===== src/rtl/dpram_fifo_ctrl.sv =====
// Valid/ready FIFO built around an external dual-port RAM; empty-FIFO latency is accept edge + 2 to m_valid.
// Sustains 1 word/cycle; s_ready drops only when the RAM holds DEPTH words (2-entry output buffer hides read latency).
module dpram_fifo_ctrl #(
   parameter int ADDR_WIDTH = 4,
   parameter int DATA_WIDTH = 8
) (
   input  logic                  clk,
   input  logic                  rst_n,
   input  logic                  flush,
   input  logic                  s_valid,
   output logic                  s_ready,
   input  logic [DATA_WIDTH-1:0] s_data,
   output logic                  m_valid,
   input  logic                  m_ready,
   output logic [DATA_WIDTH-1:0] m_data,
   output logic                  ram_we_a,
   output logic [ADDR_WIDTH-1:0] ram_addr_a,
   output logic [DATA_WIDTH-1:0] ram_data_a,
   output logic                  ram_re_b,
   output logic [ADDR_WIDTH-1:0] ram_addr_b,
   input  logic [DATA_WIDTH-1:0] ram_data_b,
   output logic [ADDR_WIDTH+1:0] count
);

   localparam logic [ADDR_WIDTH:0]   DEPTH_C = {1'b1, {ADDR_WIDTH{1'b0}}};
   localparam logic [ADDR_WIDTH-1:0] PTR_ONE = {{(ADDR_WIDTH-1){1'b0}}, 1'b1};

   logic [ADDR_WIDTH-1:0] wr_ptr;
   logic [ADDR_WIDTH-1:0] rd_ptr;
   logic [ADDR_WIDTH:0]   ram_cnt;
   logic                  inflight;
   logic [DATA_WIDTH-1:0] obuf [0:1];
   logic [1:0]            ob_cnt;
   logic                  run;

   logic                  push;
   logic                  pop;
   logic                  issue;
   logic [2:0]            ob_demand;
   logic [2:0]            ob_limit;
   logic [ADDR_WIDTH:0]   ram_cnt_nxt;
   logic [1:0]            ob_cnt_nxt;
   logic [DATA_WIDTH-1:0] obuf0_nxt;
   logic [DATA_WIDTH-1:0] obuf1_nxt;
   logic                  land_slot1;

   // run keeps s_ready low while reset is held and until the first edge after release
   assign s_ready = run && !flush && (ram_cnt < DEPTH_C);
   assign push    = s_valid && s_ready;
   assign m_valid = (ob_cnt != 2'd0);
   assign m_data  = obuf[0];
   assign pop     = m_valid && m_ready;

   // a read may only be issued if its word is guaranteed a buffer slot when it lands
   assign ob_demand = {1'b0, ob_cnt} + {2'b00, inflight};
   assign ob_limit  = 3'd1 + {2'b00, pop};
   assign issue     = (ram_cnt != '0) && !flush && (ob_demand <= ob_limit);

   assign ram_we_a   = push;
   assign ram_addr_a = wr_ptr;
   assign ram_data_a = s_data;
   assign ram_re_b   = issue;
   assign ram_addr_b = rd_ptr;

   assign ram_cnt_nxt = ram_cnt + {{ADDR_WIDTH{1'b0}}, push} - {{ADDR_WIDTH{1'b0}}, issue};
   assign ob_cnt_nxt  = ob_cnt + {1'b0, inflight} - {1'b0, pop};

   assign count = {1'b0, ram_cnt}
                + {{(ADDR_WIDTH+1){1'b0}}, inflight}
                + {{ADDR_WIDTH{1'b0}}, ob_cnt};

   // head lives in obuf[0]; a landing word goes behind whatever survives this cycle's pop
   always_comb begin
      obuf0_nxt  = obuf[0];
      obuf1_nxt  = obuf[1];
      land_slot1 = (ob_cnt == 2'd2) || ((ob_cnt == 2'd1) && !pop);
      if (pop) begin
         obuf0_nxt = obuf[1];
      end
      if (inflight) begin
         if (land_slot1) begin
            obuf1_nxt = ram_data_b;
         end else begin
            obuf0_nxt = ram_data_b;
         end
      end
   end

   always_ff @(posedge clk or negedge rst_n) begin
      if (!rst_n) begin
         wr_ptr   <= '0;
         rd_ptr   <= '0;
         ram_cnt  <= '0;
         inflight <= 1'b0;
         ob_cnt   <= 2'd0;
         obuf[0]  <= '0;
         obuf[1]  <= '0;
         run      <= 1'b0;
      end else begin
         run <= 1'b1;
         if (flush) begin
            // the outstanding read is dropped: inflight clears so its data never lands
            wr_ptr   <= '0;
            rd_ptr   <= '0;
            ram_cnt  <= '0;
            inflight <= 1'b0;
            ob_cnt   <= 2'd0;
         end else begin
            if (push) begin
               wr_ptr <= wr_ptr + PTR_ONE;
            end
            if (issue) begin
               rd_ptr <= rd_ptr + PTR_ONE;
            end
            ram_cnt  <= ram_cnt_nxt;
            inflight <= issue;
            ob_cnt   <= ob_cnt_nxt;
            obuf[0]  <= obuf0_nxt;
            obuf[1]  <= obuf1_nxt;
         end
      end
   end

   assert property (@(posedge clk) disable iff (!rst_n)
      !(inflight && !pop && !flush && (ob_cnt == 2'd2)));

endmodule

===== config.mk =====
export PLATFORM = asap7
export DESIGN_NAME = dpram_fifo_ctrl
export DESIGN_NICKNAME = d
export VERILOG_FILES = /design/src/rtl/dpram_fifo_ctrl.sv
export SDC_FILE = /design/constraint.sdc
export NUM_CORES = 1
export LEC_CHECK = 0
export BUFFER_PORTS_ARGS = -buffer_cell BUFx2_ASAP7_75t_R
export CORE_MARGIN = 1.2
export CORE_UTILIZATION = 35
export CORNER = TC
export DETAILED_ROUTE_END_ITERATION = 6
export SYNTH_ARGS = -nofsm -noshare
export SYNTH_HDL_FRONTEND = slang
export SYNTH_SLANG_ARGS = --single-unit

===== constraint.sdc =====
# times in ps, capacitances in fF
create_clock -name clk -period 356 [get_ports clk]
set_input_delay 17.8 -clock clk [delete_from_list [all_inputs] [get_ports clk]]
set_output_delay 17.8 -clock clk [all_outputs]
set_load 5 [all_outputs]

# [Yosys cells after proc, flatten, opt, wreduce, memory -nomap -nowiden]
# Cells that the tools add are included.
[classes] n_addsub=10 mul=0 div_mod_pow=0 order_cmp=2 eq_ne=2 n_shift=0 n_mux=10 n_bitwise=1 reduce_logical=15
[op_table] cell="two-way mux 8 bit" count=3
[op_table] cell="two-way mux 4 bit" count=4
[op_table] cell="adder 4 x 1 -> 4 bit, second input constant" count=2
[op_table] cell="logical AND 1 bit" count=7
[op_table] cell="adder 5 x 1 -> 6 bit" count=1
[op_table] cell="adder 6 x 2 -> 6 bit" count=1
[op_table] cell="nonzero test 2 bit" count=3
[op_table] cell="adder 5 x 1 -> 5 bit" count=1
[op_table] cell="less-than comparator 5 bit, second input constant" count=1
[op_table] cell="two-way mux 5 bit" count=1
[op_table] cell="nonzero test 5 bit" count=1
[op_table] cell="subtractor 5 x 1 -> 5 bit" count=1
[op_table] cell="adder 2 x 1 -> 3 bit" count=1
[op_table] cell="<= comparator 3 x 2 -> 1 bit" count=1
[op_table] cell="AND reduction 3 bit" count=1
[op_table] cell="adder 1 x 1 -> 2 bit, first input constant" count=1
[op_table] cell="adder 2 x 1 -> 2 bit" count=1
[op_table] cell="equality test 2 x 1 -> 1 bit, second input constant" count=1
[op_table] cell="equality test 2 bit, second input constant" count=1
[op_table] cell="logical NOT 1 bit" count=2
[op_table] cell="two-way mux 2 bit" count=1
[op_table] cell="subtractor 2 x 1 -> 2 bit" count=1
[op_table] cell="logical OR 1 bit" count=1
[op_table] cell="two-way mux 1 bit" count=1
[op_table] cell="inverter 1 bit" count=1
[word_totals] ff_bits=33 latch_bits=0 mem_bits_rw=0 mem_bits_ro=0 input_bits=21 out_inout_bits=34 elab_cells=48 n_memories=0

# [Depth between registers and ports, before layout]
# Gate-level depths: netlist of the first run.
[logic_depth] depth_word=7 ltp_mapped=13 ltp_nobuf=11

# [Least setup slack after synthesis of the first run]
# OpenSTA, ideal clock, no wires.
[synth_timing] kind="register to register" start="reg ram_cnt[3]" end="reg ram_cnt[4]" setup_ps=23.3 arrival_time_ps=332.1 required_time_ps=332.7 setup_slack_ps=0.6 stages_incl_launch_ff=12 n_path_buf=0 synth_period_minus_slack_ps=355.4 path_cell_list="DFFASRHQNx1 > AND5x2 > NOR3x1 > AO21x1 > NAND2x1 > OR2x2 > FAx1 > INVx1 > OR3x1 > AO21x1 > OA21x2 > NOR2x1"
[synth_between] elab_chain_cells=6 elab_cells_between_ends=9 classes_between="2 x add/sub; 1 x order compare; 1 x mux; 5 x reduce/logical"
[synth_lines] item="from (decl)" line="30" source="logic [ADDR_WIDTH:0] ram_cnt;"
[synth_lines] item="from (signal assigned)" line="115" source="ram_cnt <= ram_cnt_nxt;"
[synth_lines] item="less-than comparator 5 bit" line="48" source="assign s_ready = run && !flush && (ram_cnt < DEPTH_C);"
[synth_lines] item="logical AND 1 bit" line="48"
[synth_lines] item="logical AND 1 bit" line="49" source="assign push = s_valid && s_ready;"
[synth_lines] item="adder 5 x 1 -> 5 bit" line="65" source="assign ram_cnt_nxt = ram_cnt + {{ADDR_WIDTH{1'b0}}, push} - {{ADDR_WIDTH{1'b0}}, issue};"
[synth_lines] item="subtractor 5 x 1 -> 5 bit (*)" line="65"
[synth_lines] item="two-way mux 5 bit (*)" line="101" source="if (flush) begin"
# Mark *: on every way between the ends. The rest lies on a longest branch, timed or not.
# A chain may end at the register's enable or synchronous reset.

# [Worst setup path after layout of the first run]
[layout_timing] start="reg ob_cnt[0]" end="reg ram_cnt[4]"
[layout_between] elab_chain_cells=7 elab_cells_between_ends=8 classes_between="3 x add/sub; 1 x order compare; 1 x mux; 3 x reduce/logical"
[layout_lines] item="from (decl)" line="33" source="logic [1:0] ob_cnt;"
[layout_lines] item="from (signal assigned)" line="117" source="ob_cnt <= ob_cnt_nxt;"
[layout_lines] item="nonzero test 2 bit" line="50" source="assign m_valid = (ob_cnt != 2'd0);"
[layout_lines] item="logical AND 1 bit" line="52" source="assign pop = m_valid && m_ready;"
[layout_lines] item="adder 1 x 1 -> 2 bit" line="56" source="assign ob_limit = 3'd1 + {2'b00, pop};"
[layout_lines] item="<= comparator 3 x 2 -> 1 bit (*)" line="57" source="assign issue = (ram_cnt != '0) && !flush && (ob_demand <= ob_limit);"
[layout_lines] item="logical AND 1 bit (*)" line="57"
[layout_lines] item="subtractor 5 x 1 -> 5 bit (*)" line="65"
[layout_lines] item="two-way mux 5 bit (*)" line="101"
# Marked as above.

==> results of run 1 <==
## path summary, 6_finish.rpt
path / from / endpoint
setup / recovery: ob_cnt[0] / ram_cnt[4]
hold / removal: rst_n / obuf[2]
setup reg to reg: ob_cnt[0] / ram_cnt[4]
hold reg to reg: m_data[2] / m_data[2]
max in group asynchronous: rst_n / ob_cnt[1]
min in group clk: ram_data_b[2] / m_data[2]
## flip-flops by register name (all words and copies together) (netlist names)
name,cells
inflight,1
m_data,8
ob_cnt,2
obuf,8
ram_addr_a,4
ram_addr_b,4
ram_cnt,5
run,1
## report_power, final
part / leakage, nW / switching (W) / internal, W / total [W]
Sequential: 5.53 / 0.0000291 / 0.000151 / 0.000181
Clock: 1.13 / 0.0000362 / 0.0000446 / 0.0000808
Combinational: 21.2 / 0.000185 / 0.000154 / 0.000339
## layout make-up
| type | count | area [um2] | share of cell area (%) |
|---|---|---|---|
| repair buffers | 72 | 5.61 | 14.9 |
| inverters | 39 | 1.78 | 4.72 |
| well taps | 66 | 1.92 | 5.11 |
| flip-flops and latches | 33 | 12.5 | 33.2 |
| clock buffers | 8 | 0.919 | 2.44 |
| tie cells | 34 | 1.49 | 3.95 |
| multi-input cells | 117 | 13.4 | 35.7 |
## cell usage in the layout (no fill, tap or decap), types with 7 or more instances in the layout
cell type,Yosys,final
OAI22x1,9,9
OA21x2,12,12
AOI22x1,8,8
BUFx2,20,56
NAND2x1,15,15
AND3x1,9,9
XNOR2x2,7,7
DFFASRHQNx1,33,33
INVx1,37,35
TIEHIx1,1,34
AO21x1,9,9
BUFx3,2,20
AND2x2,9,9
## kinds of logic (layout without fill, tap and decap cells)
kind of cell,count (synthesis),after routing
and+or+nand+nor,57,57
DFF,33,33
xor gates and xnor gates,10,10
buffers and inverters,65,119
other,1,34
adders and majority gates,3,3
AOI/OAI and AO/OA,47,47
## repair_timing
action	in CTS	in global routing
setup buffers	3	5
hold buffers	11	2
endpoints found under the hold margin	50	2
setup endpoints to repair	2	4
gates resized for setup	2	0
pin swaps	2	11
## per-layer routing
metal | global-route usage [%] | routed length (um) | vias up
M7 | 0 | 0 | -
M6 | 0.0932 | 0 | 0
M5 | 1.34 | 19 | 4
M4 | 1.85 | 53 | 32
M3 | 9.83 | 262 | 110
M2 | 11.7 | 217 | 1146
M1 | - | - | 808
## stage by stage
stage,util (%),cell area (um2),instances
2_1_floorplan,-,31.4,249
3_3_place_gp,42.8,35.0,340
3_5_place_dp,42.8,35.0,340
4_1_cts,45.3,37.0,362
5_1_grt,46.1,37.7,369
6_report,46.1,37.7,369
## critical path, delay by kind of cell, from the launching register on
kind                     cells  cell delay (ps)
AO/OA/AOI/OAI                4               92
adder cells (fa/ha/maj)      1               31
buffers and inverters        1               18
flip-flops                   1               82
AND/OR/NAND/NOR              5              113
==> impl_metrics.tcl, run 1 <==
set metrics [dict create \
    cp_max_fo 5 \
    num_vias 2100 \
    drive_gt1_share_pct 42.2 \
    violations "negative hold slack" \
    synth-simple-area-share_pct 18.7 \
    period_needed_ps 353 \
    synth.distinct_cells 35 \
    grt.overflow.total 0 \
    fin_nets 326 \
    io_pins 55 \
    hold_violations 1 \
    arrival_ps 389 \
    io_buffers 38 \
    synthAdderAreaFrac_pct 2.04 \
    grt_usage_pct 5.09 \
    cts_made_buffers 5 \
    clkSinkCount 33 \
    cp-start-kind "flip-flop" \
    antenna_left 0 \
    grt_pass1_wl_um 890 \
    synthArstFlopShare_pct 100 \
    drtPass1Iterations 3 \
    setup_viol 0 \
    dp_hpwl_um 413 \
    syn_inst 216 \
    crit_chain "NAND2x1 > OA22x2 > AO21x1 > NAND2x1 > OR2x2 > FAx1 > INVx1 > OR3x1 > AO21x1 > OA21x2 > NOR2x1" \
    clock_path_buffers 2 \
    drt-vias-per-instance 5.69 \
    wl_um 553 \
    path_clk_slew_ps 32 \
    synth_comb_area_leader "compound AO/OA/AOI/OAI gates" \
    yosysTopAreaCell "DFFASRHQNx1" \
    synth_area_um2 30.0 \
    required_ps 392 \
    num_antenna_cells 0 \
    power.density_nw_per_um2 15900 \
    drv_slew 0 \
    synth_xor_area_share_pct 5.40 \
    clk_latency_ps 52 \
    drt_iter0_drc 31 \
    yosys.area.top_type_share_pct 41.8 \
    drc 0 \
    final.setup.worst_slack_ps 2.88 \
    fin_crit_sh_pct 99.2 \
    rsz0062_at_grt "yes" \
    area_growth_pct 25.7 \
    ys_top_cells_by_count "INVx1, DFFASRHQNx1, BUFx2, NAND2x1, OA21x2" \
    yosysMostFrequentCell "INVx1" \
    cts_root_buf "BUFx2" \
    cts_tree "done" \
    synth_area_per_cell_um2 0.139 \
    start_util_pct 36.6 \
    chipWidth_um 11.7 \
    tightest_slew_ps 152 \
    power_w 0.000600 \
    yosys-top-cells-area "DFFASRHQNx1, INVx1, BUFx2" \
    avgRoutedWirePerCell_um 1.50 \
    fillers 472 \
    final.setup_skew_ps 5.34 \
    rows 33 \
    hold_path_class "in2async" \
    grt_pass1_vias 1923 \
    end_kind "flip-flop" \
    core-area_um2 81.8 \
    finalWeightedCongestion 0.520 \
    ir_drop_uv 3620 \
    r2r_slack_ps 3 \
    synth-compound-area-share_pct 18.7 \
    die_y_um 11.7 \
    path_class "reg2reg" \
    place_ws_ps 11.3 \
    setup_tns_ps 0 \
    dominantRegCellSynth "DFFASRHQNx1" \
    total_leakage_power_nw 27.8 \
    cp_slowest_stage_delay_ps 82 \
    cp_slowest_cell "DFFASRHQNx1" \
    maxCapViolCount 0 \
    maxSlewHeadroom_pct 52.6 \
    worstRegToRegCells 11 \
    hold_ws_ps -0.639 \
    yosys_warnings 1 \
    outcome "finished with violations" \
    dieArea_um2 136 \
    ys_ff_latch 33 \
    ctsHtreeMaxLevel 2 \
    ys_seq_area_share_pct 41.8 \
    fmax_ghz 2.83 \
    grt_max_degree 34 \
]
No activity file was read; power rests on OpenSTA's default activity.
==> run 2: changes to the inputs <==
CORE_UTILIZATION = 49   (was 35)
PLACE_DENSITY = 0.77   (was not set)
==> impl_metrics.tcl, run 2 (synthesized netlist as in run 1, its figures left out) <==
set metrics [dict create \
    wl_m2_um 188 \
    grt_max_degree 34 \
    num_antenna_cells 0 \
    clkSinkCount 33 \
    fmax_ghz 2.83 \
    start_util_pct 51.0 \
    dpl_cell_area_um2 34.6 \
    chipWidth_um 10.2 \
    setup_viol 0 \
    io_pins 55 \
    num_vias 2098 \
    hold_violations 0 \
    path_class "reg2reg" \
    layout_commonest_cell "BUFx2" \
    period_needed_ps 353 \
    rsz0062_at_grt "yes" \
    drive_gt1_share_pct 42.2 \
    grt_usage_pct 6.59 \
    cts_tree "done" \
    core-area_um2 58.8 \
    dp_hpwl_um 396 \
    die_y_um 10.2 \
    path_clk_slew_ps 31 \
    maxSlewHeadroom_pct 56.1 \
    outcome "completed" \
    ir_drop_uv 3620 \
    drc 0 \
    power.density_nw_per_um2 16000 \
    avgRoutedWirePerCell_um 1.45 \
    finalInstanceArea_um2 37.3 \
    power_w 0.000597 \
    path_buf_inv 1 \
    grt.overflow.total 0 \
    final_util_pct 63.5 \
    cp_slowest_stage_delay_ps 79 \
    wl_um 522 \
    crit_family "simple AND/OR/NAND/NOR gates" \
    tightest_slew_ps 141 \
    finalWeightedCongestion 0.533 \
    fin_crit_sh_pct 99.2 \
    r2r-start "ob_cnt[0]" \
    setup_tns_ps 0 \
    cts_made_buffers 5 \
    ctsHtreeMaxLevel 2 \
    clock_path_buffers 2 \
    end_kind "flip-flop" \
    hold_path_class "in2async" \
    drt-vias-per-instance 5.84 \
    fin_nets 326 \
    arrival_ps 387 \
    drtPass1Iterations 3 \
    antenna_left 0 \
    maxCapViolCount 0 \
    required_ps 390 \
    placed_cells 329 \
    cp-start-kind "flip-flop" \
    area_growth_pct 24.5 \
    crit_path_start "ob_cnt[0]" \
    grt_pass1_wl_um 869 \
    route.m3.wl_um 255 \
    cts_root_buf "BUFx2" \
    dieArea_um2 104 \
    final_cell_mix "BUFx2, INVx1, TIEHIx1, DFFASRHQNx1, BUFx3" \
    drv_slew 0 \
    wl_m4_um 50 \
    grt_pass1_vias 1950 \
    io_buffers 38 \
    crit_chain "OR2x2 > OA22x2 > AO21x1 > NAND2x1 > OR2x2 > FAx1 > INVx1 > OR3x1 > AO21x1 > OA21x2 > NOR2x1" \
    final.setup_skew_ps 4.25 \
    drt_iter0_drc 36 \
    cp_max_fo 5 \
    total_leakage_power_nw 28.0 \
    clk_latency_ps 51 \
    layout.cells.non_filler 359 \
    rows 28 \
    cp_slowest_cell "DFFASRHQNx1" \
]
-- run 2: changes by cell type in the layout (fill, tap and decap cells not counted) --
cell / delta
BUFx3: +5
BUFx10: +1
BUFx8: -2
BUFx2: -3
BUFx6f: -1
-- run 2: path summary, 6_finish.rpt --
check | cells past startpoint | slack (ps) | endpoint
max | 11 | 3 | ram_cnt[4]
min | 2 | 1 | ram_addr_a[2]
max reg2reg | 11 | 3 | ram_cnt[4]
min reg2reg | 1 | 56 | m_data[0]
max in group asynchronous | 2 | 322 | obuf[1]
min in group clk | 4 | 3 | m_data[3]
-- run 2: layer usage --
metal	track usage (%)	part of all wire, %
M7	0	0
M5	2.94	5.4
M3	12.7	49
M6	0	0
M2	14.6	36
M4	1.99	9.6
-- run 2: final cells by class --
| cell class | instances | area (um2) |
|---|---|---|
| clock buffers | 8 | 0.846 |
| fillers | 331 | 21.5 |
| inverters | 39 | 1.78 |
| multi-input cells | 117 | 13.4 |
| flip-flops and latches | 33 | 12.5 |
| well taps | 56 | 1.63 |
| tie cells | 34 | 1.49 |
| repair buffers | 72 | 5.61 |
-- run 2: where the power goes --
| group | internal [W] | switching (W) |
|---|---|---|
| sequential | 0.000151 | 0.0000298 |
| combinational | 0.000154 | 0.000185 |
| clock | 0.0000404 | 0.0000360 |
| total | 0.000346 | 0.000251 |
-- run 2: stage by stage --
step                setup slack, ps  hold slack, ps
global placement               14.6            35.7
CTS                            1.01           0.626
global route                  -11.4           0.823
detailed placement             7.81            35.7
finish                         3.01            1.06
floorplan                     0.597           -3.36
-- run 2: timing repair --
| item | in CTS | in global routing |
|---|---|---|
| resized for setup | 1 | 3 |
| hold buffers | 10 | 1 |
| setup endpoints to repair | 2 | 5 |
| setup buffers | 3 | 8 |
| hold endpoints to repair | 50 | 1 |
| pin swaps | 2 | 8 |
==> run 3: changes to the inputs <==
ABC_AREA = 1   (was not set)
==> impl_metrics.tcl, run 3 <==
set metrics [dict create \
    outcome "finished with violations" \
    violations "negative hold slack" \
    yosys.area.top_type_share_pct 41.3 \
    drtPass1Iterations 3 \
    dpl_cell_area_um2 34.7 \
    ys_seq_area_share_pct 41.3 \
    power_w 0.000632 \
    layout_commonest_cell "BUFx2" \
    syn_inst 237 \
    drive_gt1_share_pct 37.3 \
    num_vias 2147 \
    power.switching_w 0.000268 \
    antenna_left 0 \
    yosysTopAreaCell "DFFASRHQNx1" \
    drt-vias-per-instance 5.68 \
    layout.cells.non_filler 378 \
    rows 28 \
    avgRoutedWirePerCell_um 1.48 \
    dp_hpwl_um 399 \
    fin_crit_sh_pct 95.7 \
    path_clk_slew_ps 32 \
    ir_drop_uv 3100 \
    drt_iter0_drc 40 \
    synthArstFlopShare_pct 100 \
    chipWidth_um 10.3 \
    power.density_nw_per_um2 16800 \
    io_buffers 38 \
    seq_area_um2 12.5 \
    area_growth_pct 24.1 \
    path_class "reg2out" \
    synth.distinct_cells 29 \
    setup_viol 0 \
    clock_path_buffers 2 \
    num_antenna_cells 0 \
    comb_power_share_pct 58.3 \
    clk_latency_ps 51 \
    yosysMostFrequentCell "INVx1" \
    r2r_slack_ps 17 \
    hold_violations 5 \
    cts_made_buffers 5 \
    hold_ws_ps -1.29 \
    fillers 299 \
    final_util_pct 64.0 \
    io_pins 55 \
    tightest_slew_ps 146 \
    p_sw_share_pct 42.4 \
    maxCapViolCount 0 \
    yosys_warnings 1 \
    synth_area_um2 30.3 \
    finalWeightedCongestion 0.540 \
    total_leakage_power_nw 27.4 \
    fmax_ghz 2.93 \
    final_cell_mix "BUFx2, INVx1, TIEHIx1, DFFASRHQNx1, NAND2x1" \
    core-area_um2 58.8 \
    period_needed_ps 341 \
    dominantRegCellSynth "DFFASRHQNx1" \
    grt_max_degree 34 \
    grt.overflow.total 0 \
    ctsHtreeMaxLevel 2 \
    power.clock.fraction_pct 12.9 \
    hold_path_class "in2async" \
    p_int_w 0.000364 \
    cts_tree "done" \
    maxSlewHeadroom_pct 54.2 \
    cts_root_buf "BUFx2" \
    end_kind "primary output" \
    grt_usage_pct 6.36 \
    worstRegToRegCells 11 \
    required_ps 338 \
    die_y_um 10.3 \
    arrival_ps 323 \
    synth_area_per_cell_um2 0.128 \
    fin_nets 345 \
    multi_input_area_um2 13.4 \
    rr_endpoint "ram_cnt[4]" \
    cp_max_fo 4 \
    p_seq_share_pct 28.8 \
    ys_top_cells_by_count "INVx1, DFFASRHQNx1, NAND2x1, OA21x2" \
    placed_cells 346 \
    yosys-top-cells-area "DFFASRHQNx1, NAND2x1, OA21x2" \
    grt_pass1_vias 1915 \
    cp-start-kind "flip-flop" \
    crit_path_start "inflight" \
    drc 0 \
    wl_um 561 \
    final.setup_skew_ps 4.85 \
    clkSinkCount 33 \
    start_util_pct 51.6 \
    dieArea_um2 105 \
    r2r-start "ob_cnt[0]" \
    drv_slew 0 \
    ys_ff_latch 33 \
    finalInstanceArea_um2 37.6 \
    grt_pass1_wl_um 896 \
]
run 3: metal layers:
metal  GRT usage (%)  routed length (um)  vias up
M1                 -                   -      844
M2              15.0                 227     1155
M3              11.6                 264      105
M4              2.31                  42       43
M5              2.24                  26        0
M6                 0                   0        0
M7                 0                   0        -
run 3: worst max-delay path by stage:
stage,end,slack [ps],cells after the start
5_1_grt,count[4],-1,8
2_1_floorplan,ram_cnt[4],35,11
3_3_place_gp,ram_cnt[4],15,10
6_report,count[4],15,8
3_5_place_dp,ram_cnt[4],9,10
4_1_cts,count[4],5,8
run 3: worst max-delay path: stages (launching register included):
cell and delay, ps:
DFFASRHQNx1 67, INVx2 18, FAx1 27, INVx1 21, FAx1 35, NOR2x1 28
NAND2x1 25, XOR2x2 31, BUFx6f 20
run 3: stage by stage:
step	setup slack (ps)	setup TNS, ps
2_1_floorplan	34.6	0
4_1_cts	5.39	0
6_report	15.3	0
3_3_place_gp	15.0	0
5_1_grt	-1.42	-1.42
3_5_place_dp	8.73	0
run 3: repair_timing:
item                       CTS  global route
pin swaps                    0             7
resized for setup            0             4
setup buffers                3             8
hold buffers                10             3
hold endpoints to repair    44             3
setup endpoints to repair    3             2
run 3: cell type report:
cell class              count  share of cell area [%]
multi-input cells         130                    35.7
clock buffers               8                    2.44
tie cells                  34                    3.95
flip-flops and latches     33                    33.3
inverters                  48                    6.05
repair buffers             69                    14.3
well taps                  56                    4.34
run 3: kinds of logic (layout without fill, tap and decap cells):
logic type	count (synthesis)	count (layout)	synth area share [%]
and+or+nand+nor	73	73	23.3
AOI/OAI and AO/OA	49	49	16.3
buffers and inverters	73	125	14.3
adders and majority gates	3	3	2.02
xor gates and xnor gates	5	5	2.65
other	1	34	0.144
DFF	33	33	41.3
run 3: power groups by stage:
| stage | combinational (W) | clock (W) | sequential (W) |
|---|---|---|---|
| global route | 0.000387 | 0.0000866 | 0.000185 |
| floorplan | 0.000304 | 0 | 0.000184 |
| global placement | 0.000342 | 0 | 0.000188 |
| CTS | 0.000355 | 0.0000823 | 0.000182 |
| finish | 0.000368 | 0.0000814 | 0.000182 |
| detailed placement | 0.000343 | 0 | 0.000189 |
